**config.mk**
```make
export PLATFORM = asap7
export DESIGN_NAME = pipe_hazard_ctrl
export DESIGN_NICKNAME = d
export VERILOG_FILES = /design/src/rtl/pipe_hazard_ctrl.sv
export SDC_FILE = /design/constraint.sdc
export NUM_CORES = 1
export LEC_CHECK = 0
export BUFFER_PORTS_ARGS = -buffer_cell BUFx2_ASAP7_75t_R
export CAP_MARGIN = 20
export CORE_AREA = 2 2 8.1 8.3
export CORNER = WC
export DETAILED_ROUTE_END_ITERATION = 7
export DIE_AREA = 0 0 10.1 10.3
export GPL_TIMING_DRIVEN = 0
export PLACE_DENSITY = 0.63
export SLEW_MARGIN = 30
export SYNTH_ARGS = -nofsm -noshare
export SYNTH_HDL_FRONTEND = slang
export SYNTH_SLANG_ARGS = --single-unit
```
**constraint.sdc**
```tcl
# times in ps, capacitances in fF
create_clock -name clk -period 450 [get_ports clk]
set_input_delay 22.5 -clock clk [delete_from_list [all_inputs] [get_ports clk]]
set_output_delay 22.5 -clock clk [all_outputs]
set_load 5 [all_outputs]
```
**src/rtl/pipe_hazard_ctrl.sv**
```systemverilog
// pipe_hazard_ctrl: load-use / mult-div stall, wrong-path flush, ID operand forwarding
// and latency sequencing of the shared iterative mult/div unit.
module pipe_hazard_ctrl #(
    parameter int MD_LAT = 32
) (
    input  logic       clk,
    input  logic       clrn,
    input  logic [4:0] id_rs,
    input  logic [4:0] id_rt,
    input  logic       id_use_rs,
    input  logic       id_use_rt,
    input  logic       id_is_md,
    input  logic       id_rd_hilo,
    input  logic       id_branch_taken,
    input  logic       exe_wreg,
    input  logic       exe_m2reg,
    input  logic [4:0] exe_rn,
    input  logic       mem_wreg,
    input  logic       mem_m2reg,
    input  logic [4:0] mem_rn,
    output logic       stall,
    output logic       bubble,
    output logic       flush,
    output logic [1:0] fwd_a,
    output logic [1:0] fwd_b,
    output logic       md_start,
    output logic       md_busy,
    output logic       md_done
);
    typedef enum logic {IDLE, RUN} state_t;
    state_t     state;
    logic [7:0] cnt;
    logic       lu, mdh;

    // A load in EXE is not forwardable; it falls through to the MEM check and stalls instead.
    function automatic logic [1:0] fwd_sel(input logic use_src, input logic [4:0] src);
        return (!use_src || src == 5'd0) ? 2'd0 :
               (exe_wreg && !exe_m2reg && exe_rn == src) ? 2'd1 :
               (mem_wreg && mem_rn == src) ? (mem_m2reg ? 2'd3 : 2'd2) : 2'd0;
    endfunction

    always_comb begin
        fwd_a    = fwd_sel(id_use_rs, id_rs);
        fwd_b    = fwd_sel(id_use_rt, id_rt);
        lu       = exe_wreg && exe_m2reg &&
                   ((id_use_rs && id_rs != 5'd0 && exe_rn == id_rs) ||
                    (id_use_rt && id_rt != 5'd0 && exe_rn == id_rt));
        mdh      = md_busy && (id_is_md || id_rd_hilo);
        stall    = lu || mdh;
        bubble   = stall;
        flush    = id_branch_taken && !stall;
        md_start = (state == IDLE) && id_is_md && !stall;
    end

    // cnt counts down to 1; md_done is registered so it lands in the first IDLE cycle.
    always_ff @(posedge clk or negedge clrn) begin
        if (!clrn) begin
            state   <= IDLE;
            cnt     <= 8'd0;
            md_busy <= 1'b0;
            md_done <= 1'b0;
        end else begin
            md_done <= 1'b0;
            if (state == IDLE) begin
                if (md_start) begin
                    state   <= RUN;
                    cnt     <= 8'(MD_LAT - 1);
                    md_busy <= 1'b1;
                end
            end else begin
                cnt <= cnt - 8'd1;
                if (cnt == 8'd1) begin
                    state   <= IDLE;
                    md_busy <= 1'b0;
                    md_done <= 1'b1;
                end
            end
        end
    end
endmodule
```
==> results by stage, run 1 <==
Worst setup path:
- The worst register-to-register path has a setup slack of 50 ps.
- The startpoint identified for the worst register-to-register timing path is state$_DFF_PN0_.
- STA puts the critical path data arrival time at 451 ps.
- The capture point of the worst reg-to-reg path is cnt[4]$_DFFE_PN0P_.
- The worst setup path is launched from a register.
- The maximum fanout along the worst path is 7.
- Measured in cells, the most critical reg-to-reg path has a length of 5.
- The critical path ends at cnt[4]$_DFFE_PN0P_.
- The setup path with the least slack is of type reg2reg.
- The most critical setup path has its startpoint at state$_DFF_PN0_.
- The required arrival time at the worst endpoint is 501 ps.
- The endpoint kind of the worst setup timing path is a register.

Die:
- The floorplan step set the die height to 10.3 microns.
- The die covers 104 sq um.
- After floorplanning, the core was divided into 22 placement rows.
- The core region is 35.9 sq um.
- The number of top-level pins is 41.
- For this configuration, the core starts out at a cell density of 0.395.
- The die extent in x is 10.1 microns.

CTS:
- Buffers inserted during clock tree synthesis total 3.
- TritonCTS built the clock tree.
- The maximum number of buffers from clock root to sink is 2.
- Hold repair after CTS inserted 2 buffers.
- The tree is rooted in a BUFx2_ASAP7_75t_R.
- The H-tree level count is 1.
- The latest clock arrival within the worst-skew pair is 59 ps.
- The number of resized instances in the post-cts repair step is 0.
- The post-CTS setup repair buffer count is 0.
- The total number of clock tree sinks is 11.
- After clock tree synthesis, the clock-pin slew on the worst setup and hold paths is 32 ps.

Pwr:
- The leakage power of the design is 201 nW.
- The total power per unit cell area is 6580 nW/um^2.
- VDD sags by at most 2.63 mV.

Min path:
- The min-delay analysis places its worst path in the category in2async.

STA:
- The final count of hold timing violations is 0.
- The final max-slew violation count was 0.
- Setup violations remaining at the end of the flow were counted as 0.
- The worst slew margin relative to its limit is 0.705.
- The worst path needs 400 ps of the cycle, external delays included.
- The final-layout setup total negative slack is 0 ps.
- The period utilization is 0.888.
- The achievable frequency is 2.50 GHz.
- The tightest hold margin is 6.13 ps.
- At the pin with the least slew margin, the transition time is 94.5 ps.
- On the final layout, the worst clock skew is 4.30 ps.
- Setup repair after global routing left no endpoint under its margin.

Logic synthesis:
- By count the netlist is led by XNOR2x2_ASAP7_75t_R, INVx1_ASAP7_75t_R, DFFASRHQNx1_ASAP7_75t_R.
- The cell taking the most area after synthesis is DFFASRHQNx1_ASAP7_75t_R.
- Ranked by total cell area, the synthesized netlist is headed by DFFASRHQNx1_ASAP7_75t_R, XNOR2x2_ASAP7_75t_R, XOR2x2_ASAP7_75t_R, INVx1_ASAP7_75t_R, AOI21x1_ASAP7_75t_R.
- The portion of the post-synthesis area used by sequential elements is 0.294.
- For this run, the number of Yosys warnings is 1.
- The mean instance size in the synthesized netlist is 0.135 sq um.
- The summed instance area of the synthesized netlist is 14.2 sq um.
- The unique cell type count in the Yosys netlist is 27.
- In the synthesized netlist the dominant register cell turns out to be DFFASRHQNx1_ASAP7_75t_R.
- The most common cell in the netlist is XNOR2x2_ASAP7_75t_R.
- Of all flip-flops after synthesis, the portion carrying an async set or reset was 1.00.
- The post-synthesis instance total is 105.
- Of the post-synthesis cell area, the dominant cell type holds 0.294.
- The count of state elements after synthesis is 11.

Final layout:
- Of the cells placed in the final design, the portion with a size suffix greater than 1 is 0.553.
- The area used by sequential logic in the layout is 4.17 sq um.
- Compared with the post-synthesis result, the final layout area differs by 35.7%.
- The area of the multi-input gates is 8.94 sq um.
- The final non-filler cell total is 205.
- The repair_antennas step left the layout with diodes totalling 0.
- Counting the fill cells in the layout gives 200.
- Measured on the finished design, the core utilization comes to 0.537.
- The net count of the finished layout is 193.
- The final design instance area without fill is 19.3 sq um.

Detailed routing:
- For this block, the initial DRC count from the detailed router was 33.
- The detailed-router iteration count before antenna repair is 3.
- Dividing the detail-routed wire length by the instance count gives 1.58 microns.
- The detail-routed via count per cell is 5.50.
- The post-detailed-route DRC marker count is 0.
- The final route contains 1128 vias.
- Once detail routing completed, the nets flagged for antenna violations numbered 0.
- For this block, the routed nets add up to 324 microns of wire.

Placed design:
- The quantity of I/O buffers inserted on ports is 40.
- The number of placed instances, taps included, is 199.
- Summed over all nets, the half-perimeter wirelength after detailed placement is 291 microns.
- The placed instances occupy a cell area of 18.8 sq um.
- At the end of routability-driven placement, the weighted congestion stood at 0.510.

Global routing:
- The total overflow left after global routing is 0.
- For this run, the total global-route usage over all layers was measured as 0.0384.
- Entering global routing, the biggest net connects 12 pins.
- The via count of the first global-routing pass was 1166.
- The first-pass GRT wire length is 527 microns.

Job:
- The tool flagged a number of max-cap violations equal to 0.

Outcome:
- The flow ran to the end, and the final reports show no timing, DRC or antenna violations.
## where the power goes
part,switching [mW],internal (mW)
sequential,0.0105,0.0354
clock,0.00730,0.00700
combinational,0.0268,0.0396
total,0.0447,0.0820
## per-stage QoR
step	setup slack [ps]	power, mW
2_1_floorplan	77.0	0.0995
3_3_place_gp	51.5	0.112
3_5_place_dp	48.5	0.113
4_1_cts	47.8	0.127
5_1_grt	36.9	0.132
6_report	50.2	0.127
## registers in the layout (all words and copies together) (netlist names)
| register | count |
|---|---|
| cnt | 8 |
| state | 1 |
| md_busy | 1 |
| md_done | 1 |
## critical path, stage by stage, from the launching register on
cell,delay (ps)
DFFASRHQNx1_ASAP7_75t_R,115
INVx1_ASAP7_75t_R,64
AND4x1_ASAP7_75t_R,73
AND2x2_ASAP7_75t_R,40
XNOR2x2_ASAP7_75t_R,52
OR2x4_ASAP7_75t_R,47
## cell type report
| type | instances | share of cell area |
|---|---|---|
| plain buffers | 5 | 0.0227 |
| clock buffers | 4 | 0.0151 |
| inverters | 14 | 0.0318 |
| multi-input cells | 74 | 0.464 |
| flip-flops and latches | 11 | 0.216 |
| well taps | 44 | 0.0666 |
| tie cells | 11 | 0.0250 |
| repair buffers | 42 | 0.159 |
## how the worst min path moves through the flow
stage | endpoint | slack [ps] | cells after the start
final | cnt[6]$_DFFE_PN0P_ | 6 | 3
after global placement | cnt[6]$_DFFE_PN0P_ | 32 | 1
after floorplan | cnt[0]$_DFFE_PN0P_ | -6 | 0
after detailed placement | cnt[6]$_DFFE_PN0P_ | 33 | 1
after CTS | cnt[6]$_DFFE_PN0P_ | 7 | 3
after global routing | cnt[6]$_DFFE_PN0P_ | 8 | 3
## metal layers
layer	wire length [microns]	global-route usage	up-vias
M5	33	0.0265	0
M1	-	-	458
M4	28	0.0174	24
M7	0	0	-
M3	146	0.0692	62
M2	116	0.0764	584
M6	0	0	0
## layout by cell type (no fill, tap or decap)
master,n
TIEHIx1_ASAP7_75t_R,11
AO32x1_ASAP7_75t_R,2
AO21x2_ASAP7_75t_R,1
BUFx6f_ASAP7_75t_R,1
OR5x2_ASAP7_75t_R,2
OR2x4_ASAP7_75t_R,3
XNOR2x2_ASAP7_75t_R,15
DFFASRHQNx1_ASAP7_75t_R,11
AO221x1_ASAP7_75t_R,2
AND5x1_ASAP7_75t_R,3
XOR2x2_ASAP7_75t_R,7
AO21x1_ASAP7_75t_R,5
BUFx2_ASAP7_75t_R,50
OAI21x1_ASAP7_75t_R,1
AOI22x1_ASAP7_75t_R,1
AND3x1_ASAP7_75t_R,2
OR3x2_ASAP7_75t_R,1
OA211x2_ASAP7_75t_R,1
INVx1_ASAP7_75t_R,14
NOR2x1_ASAP7_75t_R,4
OA21x2_ASAP7_75t_R,2
AND4x1_ASAP7_75t_R,4
OR4x1_ASAP7_75t_R,3
AND4x2_ASAP7_75t_R,1
AND2x2_ASAP7_75t_R,5
NAND2x1_ASAP7_75t_R,5
AOI21x1_ASAP7_75t_R,4
## logic make-up (layout without fill, tap and decap cells)
kind of cell / Yosys count / count (layout) / synth area share
AO/OA/AOI/OAI: 19 / 19 / 0.149
AND/OR/NAND/NOR: 33 / 33 / 0.232
other: 1 / 11 / 0.00308
flip-flops: 11 / 11 / 0.294
XOR/XNOR: 22 / 22 / 0.248
buffers and inverters: 19 / 65 / 0.0739
(Power assumes the default switching activity.)
==> run 2, diff against run 1 <==
--- a/config.mk
+++ b/config.mk
@@ -9,6 +9,7 @@
 export CAP_MARGIN = 20
 export CORE_AREA = 2 2 8.1 8.3
 export CORNER = WC
+export CTS_CLUSTER_DIAMETER = 15
 export DETAILED_ROUTE_END_ITERATION = 7
 export DIE_AREA = 0 0 10.1 10.3
 export GPL_TIMING_DRIVEN = 0
==> constraint.sdc (replaced) <==
# times in ps, capacitances in fF
create_clock -name clk -period 395 [get_ports clk]
set_input_delay 19.75 -clock clk [delete_from_list [all_inputs] [get_ports clk]]
set_output_delay 19.75 -clock clk [all_outputs]
set_load 5 [all_outputs]
==> run 2 against run 1 <==
Effect of this change:
- total power increased by 14%
- flip-flop and latch count unchanged
- register-to-register slack got worse by 35 ps
- critical path depth is 3 higher
- global-route usage unchanged
- count of clock-buffer cells in the layout did not move
- sequential share of layout area down 0.16 points
- via count increased by 1.5%
- clock power grew 14%
- non-clock buffer count is 1 higher
- die area stayed put
- final cell count up 0.49%
- highest routed layer unchanged
==> results by stage, run 2 (synthesis results as in run 1) <==
Outcome:
- Run status: completed (unchanged).

Die:
- The area of the core is 35.9 sq um (unchanged).
- The number of rows in the core area came to 22 (unchanged).
- The number of top-level pins is 41 (unchanged).
- The vertical die dimension came to 10.3 microns (unchanged).
- The die extent in x is 10.1 microns (unchanged).
- The effective utilization at floorplan is 0.395 (unchanged).
- The floorplan die area is 104 sq um (unchanged).

Detailed routing:
- The overall via count from detail_route came to 1145 (was 1128).
- The wire length on M2 came to 117 microns (was 116 microns).
- The overall routed net length is 324 microns (unchanged).
- The post-detailed-route DRC marker count was 0 (unchanged).
- The average wire per standard cell is 1.57 microns (was 1.58 microns).
- The detail-routed via count per cell is 5.56 (was 5.50).
- The routed length on M4 is 30 microns (was 28 microns).
- The detailed-router iteration count before antenna repair is 2 (was 3).
- The remaining antenna violation count is 0 (unchanged).
- The M3 routed wirelength is 142 microns (was 146 microns).
- The initial detailed-routing violation count was 40 (was 33).

Pwr:
- The leakage power of the design is 205 nW (was 201 nW).
- The total power per unit cell area is 7470 nW/um^2 (was 6580 nW/um^2).
- The maximum ir drop on the vdd rail is 3.00 mV (was 2.63 mV).

Worst setup path:
- The endpoint kind of the worst setup timing path is a primary output (was register).
- The combined buffer and inverter count along the critical path was 3 (was 1).
- The startpoint kind of the worst setup timing path is an input port (was register).
- The data arrival time of the critical path was 365 ps (was 451 ps).
- The number of cells on the critical path came to 8 (was 5).
- The path depth of the worst reg2reg path came to 5 (unchanged).
- The capture point of the worst reg-to-reg path is cnt[4]$_DFFE_PN0P_ (unchanged).
- The critical path class is in2out (was reg2reg).
- The maximum single-stage delay on the critical path came to 91 ps (was 115 ps).
- The cell type of the slowest stage on the worst timing path was OR5x2_ASAP7_75t_R (was DFFASRHQNx1_ASAP7_75t_R).
- The startpoint of the worst-slack reg-to-reg timing path is state$_DFF_PN0_ (unchanged).
- The setup slack on the worst flop-to-flop path is 15 ps (was 50 ps).
- Critical-path cell list: BUFx2 -> OR5x2 -> NAND2x1 -> OR4x1 -> AO21x2 -> AND4x2 -> BUFx6f -> BUFx2 (was INVx1 -> AND4x1 -> AND2x2 -> XNOR2x2 -> OR2x4).
- By instance count, the cell type seen most on the critical path is BUFx2_ASAP7_75t_R.
- The required arrival time at the worst endpoint came to 375 ps (was 501 ps).
- The maximum fanout along the worst path was 8 (was 7).
- The category of cells accounting for the largest share of critical-path delay is simple AND/OR/NAND/NOR gates (unchanged).

CTS:
- The clock transition at the registers of the reported paths is 32 ps (about the same).
- The root cell of the clock tree is BUFx2_ASAP7_75t_R (unchanged).
- The latest clock arrival within the worst-skew pair was 59 ps (about the same).
- The H-tree level count is 1 (unchanged).
- The total number of clock tree sinks is 11 (unchanged).
- The maximum number of buffers from clock root to sink is 2 (unchanged).
- The TritonCTS clock tree is built (unchanged).
- The number of buffers inserted during clock tree synthesis is 3 (unchanged).

Final layout:
- The flip-flop count of the largest register, all copies and words added was 8 (unchanged).
- The diode insertion count for antenna repair is 0 (unchanged).
- The final design instance area without fill is 19.4 sq um (was 19.3 sq um).
- The register name with the most flops is cnt (unchanged).
- The net count of the finished layout came to 194 (was 193).
- Top library cells by usage in the layout, fill and taps aside: BUFx2_ASAP7_75t_R, XNOR2x2_ASAP7_75t_R, INVx1_ASAP7_75t_R (unchanged).
- The number of filler cells placed in the layout was 201 (was 200).
- The share of cells above drive strength 1 is 0.562 (was 0.553).
- The final core utilization is 0.541 (was 0.537).
- The area added between synthesis and finish is 36.8% (was 35.7%).
- The most common cell after layout, fill and taps aside is BUFx2_ASAP7_75t_R (unchanged).

Job:
- The number of max-capacitance violations reported came to 0 (unchanged).

STA:
- Setup repair after global routing missed its margin: no (unchanged).
- The transition time at the pin with the least slew margin was 83.2 ps (was 94.5 ps).
- The final worst setup slack came to 10.3 ps (was 50.2 ps).
- The final setup skew is 4.28 ps (was 4.30 ps).
- The period utilization is 0.974.
- The final count of hold timing violations is 0 (unchanged).
- The final max-slew violation count was 0 (unchanged).
- The clock period minus final worst setup slack is 385 ps.
- The final count of negative-setup-slack endpoints was 0 (unchanged).
- The worst slew margin relative to its limit was 0.740 (was 0.705).
- For this run, the top clock speed supported by timing is 2.60 GHz.
- The final-layout setup total negative slack is 0 ps (unchanged).

Placed design:
- The routability congestion estimate from global placement is 0.510 (unchanged).
- The post-place instance area is 18.8 sq um (unchanged).
- The post-DP HPWL is 291 microns (unchanged).
- The quantity of I/O buffers inserted on ports came to 40 (unchanged).
- The minimum setup slack after placement was -1.15 ps (was 48.5 ps).

Global routing:
- The via count of the first global-routing pass was 1166 (unchanged).
- The overall fraction of global-route tracks in use is 0.0384 (unchanged).
- The first-pass GRT wire length was 527 microns (unchanged).
- The pin count of the biggest net entering global routing is 12 (unchanged).
- The sum of overflow across all layers after global routing is 0 (unchanged).

Min path:
- The class of the most critical hold timing path is in2async (unchanged).
==> run 2: final cells by class <==
cell class	instances	area, sq um	share of cell area
multi-input combinational	74	8.94	0.460
sequential	11	4.17	0.215
clock buffer	4	0.292	0.0150
buffer	5	0.437	0.0225
tap	44	1.28	0.0661
timing repair buffer	43	3.19	0.164
inverter	14	0.627	0.0323
tie	11	0.481	0.0248
==> run 2: repair_timing <==
| item | in CTS | in global routing |
|---|---|---|
| hold buffers | 2 | 0 |
| setup endpoints to repair | 2 | 2 |
| resized for setup | 2 | 1 |
| setup buffers | 0 | 1 |
| pin swaps | 0 | 1 |
| endpoints found under the hold margin | 11 | 0 |
==> run 2: worst max path at each step <==
stage | from | endpoint | slack, ps
after floorplan | state$_DFF_PN0_ | cnt[4]$_DFFE_PN0P_ | 22
after global placement | state$_DFF_PN0_ | cnt[4]$_DFFE_PN0P_ | 0.5
after detailed placement | id_rt[4] | cnt[3]$_DFFE_PN0P_ | -1
after CTS | id_rt[3] | flush | 4
after global routing | id_rt[4] | md_start | 0.5
final | id_rt[4] | md_start | 10
==> run 2: layer usage <==
layer,track usage,part of all wire,vias to the layer above
M1,-,-,460
M2,0.0764,0.36,581
M3,0.0692,0.44,80
M4,0.0174,0.093,24
M5,0.0265,0.10,0
M6,0,0,0
M7,0,0,-
==> run 2: worst register-to-register path: cells and delay by family, from the launching register on <==
family                    cells  stage delay (ps)
xor gates and xnor gates      1               52
buffers and inverters         1               46
DFF                           1              119
and+or+nand+nor               3              157
==> run 2: report_power, final <==
| part | total (mW) | internal (mW) | leakage (nW) | switching [mW] |
|---|---|---|---|---|
| sequential | 0.0526 | 0.0404 | 26.3 | 0.0122 |
| clock | 0.0163 | 0.00797 | 3.77 | 0.00831 |
| combinational | 0.0763 | 0.0455 | 175 | 0.0307 |
| total | 0.145 | 0.0938 | 205 | 0.0511 |
==> run 2: metrics by stage <==
stage | hold slack, ps | instances | total power, mW
final | 3.46 | 206 | 0.145
after global routing | 5.10 | 206 | 0.151
after CTS | 4.67 | 205 | 0.145
after detailed placement | 30.4 | 199 | 0.128
after global placement | 29.0 | 199 | 0.127
after floorplan | -8.50 | 115 | 0.113
